### src/rtl/apb_axi_bridge_pkg.sv
// rtl/apb_axi_bridge_pkg.sv - shared FSM encoding and AXI response codes for the APB to AXI4-Lite bridge
package apb_axi_bridge_pkg;

    typedef enum logic [2:0] {
        ST_IDLE    = 3'd0,
        ST_WR_REQ  = 3'd1,
        ST_WR_RESP = 3'd2,
        ST_RD_REQ  = 3'd3,
        ST_RD_RESP = 3'd4,
        ST_DONE    = 3'd5
    } state_t;

    localparam logic [1:0] RESP_OKAY   = 2'b00;
    localparam logic [1:0] RESP_EXOKAY = 2'b01;
    localparam logic [1:0] RESP_SLVERR = 2'b10;
    localparam logic [1:0] RESP_DECERR = 2'b11;

    // Both SLVERR and DECERR surface on APB as pslverr
    function automatic logic resp_is_error(input logic [1:0] resp);
        logic err;
        case (resp)
            RESP_OKAY, RESP_EXOKAY:   err = 1'b0;
            RESP_SLVERR, RESP_DECERR: err = 1'b1;
            default:                  err = 1'b1;
        endcase
        return err;
    endfunction

endpackage

### src/rtl/apb_axi_lite_bridge.sv
// rtl/apb_axi_lite_bridge.sv - APB3 completer issuing one AXI4-Lite master transaction per transfer
module apb_axi_lite_bridge
    import apb_axi_bridge_pkg::*;
#(
    parameter int                    ADDR_WIDTH  = 32,
    parameter int                    DATA_WIDTH  = 32,
    parameter logic [ADDR_WIDTH-1:0] BASE_ADDR   = '0,
    parameter int                    WINDOW_SIZE = 1024
) (
    input  logic                  s_axi_clk,
    input  logic                  s_axi_aresetn,
    input  logic                  s_apb_psel,
    input  logic                  s_apb_penable,
    input  logic                  s_apb_pwrite,
    input  logic [ADDR_WIDTH-1:0] s_apb_paddr,
    input  logic [DATA_WIDTH-1:0] s_apb_pwdata,
    output logic                  s_apb_pready,
    output logic [DATA_WIDTH-1:0] s_apb_prdata,
    output logic                  s_apb_pslverr,
    output logic [ADDR_WIDTH-1:0] m_axi_awaddr,
    output logic                  m_axi_awvalid,
    input  logic                  m_axi_awready,
    output logic [DATA_WIDTH-1:0] m_axi_wdata,
    output logic                  m_axi_wvalid,
    input  logic                  m_axi_wready,
    input  logic [1:0]            m_axi_bresp,
    input  logic                  m_axi_bvalid,
    output logic                  m_axi_bready,
    output logic [ADDR_WIDTH-1:0] m_axi_araddr,
    output logic                  m_axi_arvalid,
    input  logic                  m_axi_arready,
    input  logic [DATA_WIDTH-1:0] m_axi_rdata,
    input  logic [1:0]            m_axi_rresp,
    input  logic                  m_axi_rvalid,
    output logic                  m_axi_rready
);

    // Offset is taken one bit wider so an address below BASE_ADDR lands far above the window
    localparam logic [ADDR_WIDTH:0] WIN_BASE = {1'b0, BASE_ADDR};
    localparam logic [ADDR_WIDTH:0] WIN_SIZE = (ADDR_WIDTH + 1)'(WINDOW_SIZE);

    state_t                state;
    logic [ADDR_WIDTH:0]   addr_off;
    logic                  in_window;
    logic                  aw_done;
    logic                  w_done;

    assign addr_off  = {1'b0, s_apb_paddr} - WIN_BASE;
    assign in_window = (addr_off < WIN_SIZE);
    assign aw_done   = !m_axi_awvalid || m_axi_awready;
    assign w_done    = !m_axi_wvalid  || m_axi_wready;

    always_ff @(posedge s_axi_clk or negedge s_axi_aresetn) begin
        if (!s_axi_aresetn) begin
            state         <= ST_IDLE;
            s_apb_pready  <= 1'b0;
            s_apb_pslverr <= 1'b0;
            s_apb_prdata  <= '0;
            m_axi_awaddr  <= '0;
            m_axi_araddr  <= '0;
            m_axi_wdata   <= '0;
            m_axi_awvalid <= 1'b0;
            m_axi_wvalid  <= 1'b0;
            m_axi_bready  <= 1'b0;
            m_axi_arvalid <= 1'b0;
            m_axi_rready  <= 1'b0;
        end else begin
            case (state)
                ST_IDLE: begin
                    if (s_apb_psel && !s_apb_penable) begin
                        m_axi_awaddr <= s_apb_paddr;
                        m_axi_araddr <= s_apb_paddr;
                        m_axi_wdata  <= s_apb_pwdata;
                        if (!in_window) begin
                            s_apb_pready  <= 1'b1;
                            s_apb_pslverr <= 1'b1;
                            s_apb_prdata  <= '0;
                            state         <= ST_DONE;
                        end else if (s_apb_pwrite) begin
                            m_axi_awvalid <= 1'b1;
                            m_axi_wvalid  <= 1'b1;
                            state         <= ST_WR_REQ;
                        end else begin
                            m_axi_arvalid <= 1'b1;
                            state         <= ST_RD_REQ;
                        end
                    end
                end
                ST_WR_REQ: begin
                    if (m_axi_awvalid && m_axi_awready) m_axi_awvalid <= 1'b0;
                    if (m_axi_wvalid && m_axi_wready)   m_axi_wvalid  <= 1'b0;
                    if (aw_done && w_done) begin
                        m_axi_bready <= 1'b1;
                        state        <= ST_WR_RESP;
                    end
                end
                ST_WR_RESP: begin
                    if (m_axi_bvalid) begin
                        m_axi_bready  <= 1'b0;
                        s_apb_pready  <= 1'b1;
                        s_apb_pslverr <= resp_is_error(m_axi_bresp);
                        s_apb_prdata  <= '0;
                        state         <= ST_DONE;
                    end
                end
                ST_RD_REQ: begin
                    if (m_axi_arready) begin
                        m_axi_arvalid <= 1'b0;
                        m_axi_rready  <= 1'b1;
                        state         <= ST_RD_RESP;
                    end
                end
                ST_RD_RESP: begin
                    if (m_axi_rvalid) begin
                        m_axi_rready  <= 1'b0;
                        s_apb_pready  <= 1'b1;
                        s_apb_pslverr <= resp_is_error(m_axi_rresp);
                        s_apb_prdata  <= m_axi_rdata;
                        state         <= ST_DONE;
                    end
                end
                ST_DONE: begin
                    s_apb_pready  <= 1'b0;
                    s_apb_pslverr <= 1'b0;
                    state         <= ST_IDLE;
                end
                default: state <= ST_IDLE;
            endcase
        end
    end

endmodule
### config.mk
export PLATFORM = ihp-sg13g2
export DESIGN_NAME = apb_axi_lite_bridge
export DESIGN_NICKNAME = d
export VERILOG_FILES = /design/src/rtl/apb_axi_bridge_pkg.sv /design/src/rtl/apb_axi_lite_bridge.sv
export SDC_FILE = /design/constraint.sdc
export NUM_CORES = 1
export LEC_CHECK = 0
export BUFFER_PORTS_ARGS = -buffer_cell sg13g2_buf_4
export CAP_MARGIN = 10
export CORE_ASPECT_RATIO = 2
export CORE_MARGIN = 30
export CORE_UTILIZATION = 43
export DETAILED_ROUTE_END_ITERATION = 12
export PLACE_DENSITY = 0.86
export SYNTH_ARGS = -nofsm -noshare
export SYNTH_HDL_FRONTEND = slang
export SYNTH_SLANG_ARGS = --single-unit
### constraint.sdc
create_clock -name s_axi_clk -period 1.2 [get_ports s_axi_clk]
set_input_delay 0.12 -clock s_axi_clk [delete_from_list [all_inputs] [get_ports s_axi_clk]]
set_output_delay 0.12 -clock s_axi_clk [all_outputs]
set_load 0.1 [all_outputs]
==> impl_metrics.json, run 1 <==
{
  "violations_in_the_final_reports": "max-fanout violations",
  "max-slew-margin-rel_pct": 91.3,
  "effective_utilization_at_floorplan_pct": 43.3,
  "postSynthCellCount": 359,
  "grt_max_degree": 17,
  "n_fill_cell": 823,
  "drt.antenna.violating_nets": 0,
  "floorplan.die.width_microns": 158,
  "post_synth.cell_area_avg_sq_um": 23.2,
  "final.hold.worst_slack_ns": 0.0166,
  "num_antenna_cells": 0,
  "final-max-slew-violation-count": 0,
  "rows": 52,
  "detailedRoute.firstPassIterationCount": 4,
  "clockRootBuffer": "buf_8",
  "tightestPinTransition_ns": 0.219,
  "syn-num-nets": 469,
  "skew_ns": 0.00905,
  "netSwitchingFraction_pct": 45.5,
  "combinational_family_with_the_most_area_after_synthesis": "multiplexers",
  "well_tap_count": 0,
  "period_needed_ns": 1.13,
  "setup_viol_count_final": 0,
  "core-area_sq_um": 19200,
  "port_buffers": 242,
  "syn_area_sq_um": 8330,
  "internal_power_mw": 12.4,
  "fanout_violations": 1,
  "postSynthRegisterBits": 106,
  "combinationalPowerShare_pct": 52.9,
  "p_sw_mw": 10.4,
  "power_frac_clock_pct": 13.1,
  "synth-compound-area-share_pct": 7.32,
  "outcome": "complete, but fails checks",
  "final_net_count": 747,
  "clock_tree_from_tritoncts": "built",
  "grt_use_total_pct": 8.11,
  "ctsHtreeMaxLevel": 4,
  "clockBufferDepth": 2,
  "cts.reportedPaths.clkPinSlew_ns": 0.03,
  "vias_per_cell": 5.61,
  "required_time_worst_endpoint_ns": 1.38,
  "grt_first_pass_wirelength_mm": 34.7,
  "cap_viol_max_count": 0,
  "clk_latency_ns": 0.30,
  "detailroute.via_count": 3595,
  "setup.worst_path.start_class": "flop",
  "wirelength_mm": 24.6,
  "dpl_worst_slack_ns": -0.0487,
  "remaining_drc_errors": 0,
  "die_area_sq_um": 40700,
  "simple_gate_share_of_the_synthesized_area_pct": 9.50,
  "drtIter0Drc": 129,
  "critical_path.endpoint_type": "flop",
  "cts_made_buffers": 17,
  "antenna_violations_before_repair": 0,
  "drive_above_1_share_pct": 45.9,
  "first_global_vias": 4028,
  "gp_congestion": 0.652,
  "worst_slack_ns": 0.0734,
  "worst-setup-path-type": "reg2reg",
  "worst-r2r-cell-count": 7,
  "post_synth_num_cell_types": 29,
  "yosys-mux-area-fraction_pct": 14.2,
  "synth_sequential_area_ratio_pct": 62.3,
  "grt_overflow": 0,
  "power_frac_seq_pct": 34.0,
  "cp_max_fo": 6,
  "worst_ir_drop_vdd_v": 0.0268,
  "area_growth_pct": 53.3,
  "drt-wirelength-per-cell_microns": 38.3,
  "synth_xor_xnor_area_share_pct": 0,
  "unrepaired_setup_endpoints_after_global_routing": "no",
  "timing.final.crit_share_pct": 93.9,
  "worst_hold_path.num_cells": 2,
  "hold_path.class": "in2reg",
  "max_clock_freq_ghz": 0.888,
  "power_leakage_nw": 550,
  "total_power_per_unit_cell_area_nw_per_um2": 1780,
  "worst_ep_arrival_time_ns": 1.31,
  "ios": 245,
  "detailed_place_hpwl_mm": 20.9,
  "hold_violation_count_in_the_final_report": 0,
  "yosysWarnings": 1,
  "cts_num_sinks": 106,
  "die_h_microns": 257
}
==> worst max-delay path, cell delays in order (launching register included) <==
cell,delay (ns)
dfrbpq_2,0.22
buf_2,0.11
nor3_2,0.11
buf_1,0.13
a21o_1,0.15
buf_2,0.10
buf_2,0.09
a21o_1,0.10
==> power groups by stage <==
stage	logic, mW	clock network, mW	registers [mW]
after CTS	12.0	3.03	7.73
after detailed placement	12.0	0	7.75
after floorplan	3.77	0	12.6
after global routing	12.4	3.14	7.88
final	12.0	2.98	7.73
after global placement	11.9	0	7.70
==> registers in the layout, summed over array words and instances (netlist names) <==
register       count
m_axi_araddr      32
m_axi_arvalid      1
m_axi_awvalid      1
m_axi_bready       1
m_axi_rready       1
m_axi_wdata       32
m_axi_wvalid       1
s_apb_prdata      32
s_apb_pready       1
s_apb_pslverr      1
state              3
==> cell families after synthesis <==
kind of cell,after synthesis
flops,106
simple gates,84
mux,65
buf+inv,53
compound gates,51
==> path summary, 6_finish.rpt <==
path                       slack [ns]                to             start
min reg2reg                      0.30      s_apb_pready      s_apb_pready
max in group asynchronous        0.71   s_apb_prdata[7]     s_axi_aresetn
max reg2reg                      0.07  s_apb_prdata[14]          state[1]
min in group asynchronous        0.16          state[2]     s_axi_aresetn
max                              0.07  s_apb_prdata[14]          state[1]
min                              0.02   m_axi_wdata[11]  s_apb_pwdata[11]
==> cells in the mapped netlist (all sizes together) <==
| cell type | count | share of area [%] |
|---|---|---|
| a21o | 35 | 5.3 |
| a21oi | 5 | 0.54 |
| a221oi | 2 | 0.35 |
| a22oi | 5 | 0.65 |
| and2 | 35 | 3.8 |
| buf | 49 | 6.4 |
| dfrbpq | 106 | 62 |
| inv | 4 | 0.26 |
| mux2 | 65 | 14 |
| nand2 | 13 | 1.2 |
| nand2b | 4 | 0.44 |
| nand3 | 4 | 0.44 |
| nand3b | 1 | 0.15 |
| nand4 | 2 | 0.26 |
| nor2 | 9 | 0.87 |
| nor2b | 5 | 0.63 |
| nor3 | 2 | 0.30 |
| nor4 | 6 | 1.0 |
| o21ai | 4 | 0.44 |
| or2 | 2 | 0.22 |
| or3 | 1 | 0.15 |
==> cells in the final DEF, fill, tap and decap left out, drive strengths merged, types with 4 or more instances in the layout <==
cell,Yosys,final
and2,35,35
o21ai,4,4
nand3,4,4
mux2,65,65
dlygate4sd3,0,8
dfrbpq,106,106
a21oi,5,5
nor4,6,6
nand2b,4,4
a21o,35,35
buf,49,317
nand2,13,13
nor2,9,9
inv,4,10
a22oi,5,5
nor2b,5,5
==> timing repair <==
action	4_1_cts	5_1_grt
gates resized for setup	0	8
hold buffers	1	7
setup buffers	0	0
hold endpoints to repair	2	7
setup endpoints to repair	0	77
==> cell type report <==
class	instances	area [sq um]	share of cell area [%]
Clock buffer	17	749	5.87
Clock inverter	6	32.7	0.256
Inverter	4	21.8	0.171
Multi-Input combinational cell	200	2590	20.3
Sequential cell	106	5200	40.7
Timing Repair Buffer	308	4180	32.7
==> per-stage QoR <==
step / power [mW] / TNS [ns] / instance area (sq um) / utilization, % / std cells
after CTS: 22.8 / 0 / 12600 / 65.6 / 634
after global placement: 19.6 / -0.267 / 11800 / 61.5 / 610
after detailed placement: 19.8 / -0.919 / 11800 / 61.5 / 610
after floorplan: 16.4 / 0 / 8330 / - / 359
after global routing: 23.4 / 0 / 12800 / 66.3 / 641
final: 22.8 / 0 / 12800 / 66.3 / 641
==> metal layers <==
| metal | share of wire [%] | routed length [microns] | global-route usage (%) |
|---|---|---|---|
| Metal2 | 38 | 9280 | 14.3 |
| Metal3 | 62 | 15100 | 17.5 |
| Metal4 | 0.62 | 152 | 0.101 |
| Metal5 | 0 | 0 | 0 |
No activity file was read; power rests on OpenSTA's default activity.
==> run 2, diff against run 1 <==
- CORE_UTILIZATION: 43 -> 44
- CTS_BUF_LIST: not set -> sg13g2_buf_4
- PLACE_DENSITY: 0.86 -> 0.81
==> impl_metrics.json, run 2 (synthesis gave the netlist of run 1 again) <==
{
  "timing.setup.tns_ns": 0,
  "gp_congestion": 0.600,
  "detailedRoute.firstPassIterationCount": 4,
  "total_power_per_unit_cell_area_nw_per_um2": 1600,
  "rows": 51,
  "die_area_sq_um": 40000,
  "clock_tree_from_tritoncts": "built",
  "max-slew-margin-rel_pct": 87.4,
  "core-area_sq_um": 18700,
  "layout.cells.most_common_list": "buf_4, dfrbpq_1, mux2_1, dlygate4sd3_1, buf_1",
  "fanout_violations": 1,
  "period_needed_ns": 1.15,
  "timing.final.crit_share_pct": 95.6,
  "layout.cells.most_common": "buf_4",
  "ctsHtreeMaxLevel": 4,
  "worst-r2r-cell-count": 6,
  "cts_made_buffers": 17,
  "drt.antenna.violating_nets": 0,
  "worst_hold_path.num_cells": 3,
  "area_growth_pct": 59.2,
  "wirelength_mm": 26.5,
  "required_time_worst_endpoint_ns": 1.38,
  "clk_latency_ns": 0.30,
  "worst-setup-path-type": "reg2reg",
  "clockBufferDepth": 2,
  "outcome": "complete, but fails checks",
  "p_total_mw": 21.2,
  "grt_use_total_pct": 8.37,
  "setup_viol_count_final": 0,
  "hold_violation_count_in_the_final_report": 0,
  "final_net_count": 812,
  "critical_path.endpoint_type": "flop",
  "vias_per_cell": 5.60,
  "port_buffers": 242,
  "detailroute.via_count": 3954,
  "power_leakage_nw": 487,
  "clockRootBuffer": "buf_4",
  "drt-wirelength-per-cell_microns": 37.6,
  "first_global_vias": 4072,
  "cts_num_sinks": 106,
  "effective_utilization_at_floorplan_pct": 44.6,
  "tightestPinTransition_ns": 0.317,
  "cap_viol_max_count": 0,
  "die_h_microns": 255,
  "dpl_worst_slack_ns": -0.195,
  "final-max-slew-violation-count": 0,
  "well_tap_count": 0,
  "n_fill_cell": 763,
  "detailed_place_hpwl_mm": 20.8,
  "violations_in_the_final_reports": "max-fanout violations",
  "cp_max_fo": 8,
  "drive_above_1_share_pct": 41.5,
  "worst_slack_ns": 0.0523,
  "max_clock_freq_ghz": 0.871,
  "grt_max_degree": 17,
  "setup.worst_path.start_class": "flop",
  "hold_path.class": "in2reg",
  "floorplan.die.width_microns": 157,
  "skew_ns": 0.00843,
  "worst_ep_arrival_time_ns": 1.33,
  "antenna_violations_before_repair": 0,
  "cts.reportedPaths.clkPinSlew_ns": 0.05,
  "largestRegisters": "m_axi_araddr (32), m_axi_wdata (32), s_apb_prdata (32)",
  "grt_overflow": 0,
  "drtIter0Drc": 173,
  "num_antenna_cells": 0,
  "grt_first_pass_wirelength_mm": 35.0,
  "ios": 245,
  "worst_ir_drop_vdd_v": 0.0178,
  "remaining_drc_errors": 0
}
run 2: cell types whose count changed in the layout (fill, tap and decap cells not counted), sizes merged:
cell / change
buf: +10
dlygate4sd3: +55
run 2: worst paths after layout:
kind / from / to / slack (ns)
worst max-delay path: state[2] / m_axi_wdata[1] / 0.05
worst min-delay path: m_axi_rdata[25] / s_apb_prdata[25] / 0.04
worst max register to register: state[2] / m_axi_wdata[1] / 0.05
worst min register to register: m_axi_arvalid / m_axi_arvalid / 0.31
max in group asynchronous: s_axi_aresetn / m_axi_araddr[5] / 0.66
min in group asynchronous: s_axi_aresetn / m_axi_awvalid / 0.12
run 2: power breakdown:
part	switching [mW]	total, mW	internal [mW]
Clock	0.773	1.31	0.534
Sequential	0.730	7.67	6.94
Combinational	8.69	12.2	3.54
Total	10.2	21.2	11.0
run 2: final cells by class:
type                            count  area [sq um]  share of cell area, %
Clock buffer                       17           247                   1.86
Clock inverter                      6          32.7                  0.246
Inverter                            4          21.8                  0.164
Multi-Input combinational cell    200          2580                   19.5
Sequential cell                   106          5200                   39.2
Timing Repair Buffer              373          5180                   39.1
run 2: timing repair:
action	in CTS	in global routing
setup buffers	0	5
hold buffers	30	33
pin swaps	0	3
hold endpoints to repair	30	33
setup endpoints to repair	7	79
gates resized for setup	1	10
gates cloned	0	0
run 2: critical path: stages, from the launching register on:
cell and delay, ns:
dfrbpq_2 0.20, buf_2 0.09, nor3_2 0.17, nand2_2 0.12, buf_4 0.13, buf_1 0.15, mux2_1 0.17
run 2: metrics by stage:
stage	util, %	instances	hold WS (ns)	area (sq um)
finish	70.9	706	0.0395	13300
global route	70.9	706	-0.00534	13300
CTS	67.6	668	0.000573	12600
detailed placement	63.5	615	0.293	11900
global placement	63.5	615	0.281	11900
floorplan	-	359	0.217	8330
run 2: metal layers:
metal   track usage [%]  vias to the layer above  wire length (microns)
Metal1                -                     1986                      -
Metal2             21.3                     1893                  14400
Metal3             12.7                       75                  11600
Metal4            0.336                        0                    578
Metal5                0                        -                      0
==> run 3, diff against run 2 <==
--- a/config.mk
+++ b/config.mk
@@ -15,2 +15,3 @@
 export PLACE_DENSITY = 0.81
+export REMOVE_ABC_BUFFERS = 1
 export SYNTH_ARGS = -nofsm -noshare
==> constraint.sdc (replaced) <==
create_clock -name s_axi_clk -period 1.2 [get_ports s_axi_clk]
set_input_delay 0.24 -clock s_axi_clk [delete_from_list [all_inputs] [get_ports s_axi_clk]]
set_output_delay 0.24 -clock s_axi_clk [all_outputs]
set_load 0.1 [all_outputs]
==> impl_metrics.json, run 3 (synthesis gave the netlist of run 1 again) <==
{
  "die_area_sq_um": 40000,
  "detailedRoute.firstPassIterationCount": 4,
  "clockRootBuffer": "buf_4",
  "grt_max_degree": 17,
  "die_h_microns": 255,
  "grt_overflow": 0,
  "rrSetupSlack_ns": 0.06,
  "wirelength_mm": 24.8,
  "power_frac_clock_pct": 6.0,
  "antenna_violations_before_repair": 0,
  "timing.setup.tns_ns": 0,
  "effective_utilization_at_floorplan_pct": 44.6,
  "netSwitchingFraction_pct": 48.0,
  "layout.cells.most_common": "buf_4",
  "worst_ep_arrival_time_ns": 1.32,
  "port_buffers": 242,
  "largestRegisters": "m_axi_araddr (32), m_axi_wdata (32), s_apb_prdata (32)",
  "worst_ir_drop_vdd_v": 0.0145,
  "power_frac_seq_pct": 36.4,
  "layout.cells.most_common_list": "buf_4, dfrbpq_1, mux2_1, buf_1",
  "final-max-slew-violation-count": 0,
  "floorplan.die.width_microns": 157,
  "p_sw_mw": 10.1,
  "area_growth_pct": 47.2,
  "worst-setup-path-type": "reg2reg",
  "gp_congestion": 0.619,
  "ctsHtreeMaxLevel": 4,
  "detailed_place_hpwl_mm": 22.1,
  "timing.final.crit_share_pct": 95.0,
  "clk_latency_ns": 0.30,
  "cap_viol_max_count": 0,
  "final.hold.worst_slack_ns": 0.130,
  "p_total_mw": 21.0,
  "drtIter0Drc": 173,
  "layoutNonFillerInstCount": 648,
  "drt.antenna.violating_nets": 0,
  "setup_viol_count_final": 0,
  "postCtsHoldBufs": 0,
  "critical_path.endpoint_type": "flop",
  "cp_max_fo": 8,
  "clock_tree_from_tritoncts": "built",
  "violations_in_the_final_reports": "max-fanout violations",
  "period_needed_ns": 1.14,
  "cts_made_buffers": 17,
  "total_power_per_unit_cell_area_nw_per_um2": 1720,
  "combinationalPowerShare_pct": 57.5,
  "rows": 51,
  "grt_first_pass_wirelength_mm": 34.4,
  "well_tap_count": 0,
  "hold_violation_count_in_the_final_report": 0,
  "unrepaired_setup_endpoints_after_global_routing": "no",
  "place.detailed.instances": 621,
  "first_global_vias": 3958,
  "num_antenna_cells": 0,
  "drive_above_1_share_pct": 44.9,
  "skew_ns": 0.00871,
  "remaining_drc_errors": 0,
  "final_core_utilization_pct": 65.6,
  "clockBufferDepth": 2,
  "drt-wirelength-per-cell_microns": 38.3,
  "power_leakage_nw": 521,
  "tightestPinTransition_ns": 0.222,
  "core-area_sq_um": 18700,
  "max-slew-margin-rel_pct": 91.2,
  "max_clock_freq_ghz": 0.877,
  "outcome": "complete, but fails checks",
  "setup.worst_path.start_class": "flop",
  "final_net_count": 754,
  "detailroute.via_count": 3670,
  "cts_num_sinks": 106,
  "required_time_worst_endpoint_ns": 1.38,
  "hold_path.class": "in2reg",
  "internal_power_mw": 10.9,
  "ios": 245,
  "grt_use_total_pct": 8.35,
  "vias_per_cell": 5.66,
  "fanout_violations": 1,
  "cts.reportedPaths.clkPinSlew_ns": 0.05
}
run 3: changes by cell type in the layout (fill, tap and decap cells not counted), sizes merged:
cell / before / now
buf: 327 / 332
dlygate4sd3: 63 / 0
run 3: repair_timing:
action / in CTS / in global routing
setup buffers: 0 / 4
gates resized for setup: 2 / 1
endpoints found under the setup margin: 14 / 7
gates cloned: 0 / 0
run 3: power groups by stage:
stage	Clock, mW	Combinational (mW)	Sequential [mW]
after CTS	1.31	12.1	7.70
final	1.27	12.1	7.66
after detailed placement	0	12.1	7.75
after global placement	0	12.0	7.68
after global routing	1.42	12.4	7.80
after floorplan	0	1.53	14.5
run 3: path summary, 6_finish.rpt:
kind / start / endpoint / cells after the start
min reg2reg: m_axi_rready / m_axi_rready / 2
max: state[1] / s_apb_prdata[21] / 8
min in group asynchronous: s_axi_aresetn / m_axi_wdata[25] / 2
max reg2reg: state[1] / s_apb_prdata[21] / 8
max in group asynchronous: s_axi_aresetn / s_apb_prdata[23] / 3
min: s_apb_pwdata[1] / m_axi_wdata[1] / 2
run 3: area by class of cell:
class | count | area (sq um)
Clock buffer | 17 | 247
Clock inverter | 6 | 32.7
Fill cell | 867 | 6430
Inverter | 4 | 21.8
Multi-Input combinational cell | 200 | 2580
Sequential cell | 106 | 5200
Timing Repair Buffer | 315 | 4180
run 3: critical path: stages (launching register included):
cell and delay, ns:
dfrbpq_2 0.22, buf_1 0.10, nor2_2 0.07, a22oi_1 0.08, a21o_1 0.12, a21o_1 0.12
buf_8 0.10, buf_2 0.10, a21o_1 0.12
run 3: per-layer routing:
layer   GRT usage, %  wire (microns)
Metal2          20.7           13100
Metal3          13.0           11100
Metal4         0.436             620
Metal5             0               0
run 3: per-stage QoR:
step	instance area [sq um]	setup WS, ns
detailed placement	11900	-0.135
global placement	11900	-0.0912
global route	12300	0.0102
finish	12300	0.0600
floorplan	7790	-1.16
CTS	12200	0.0394
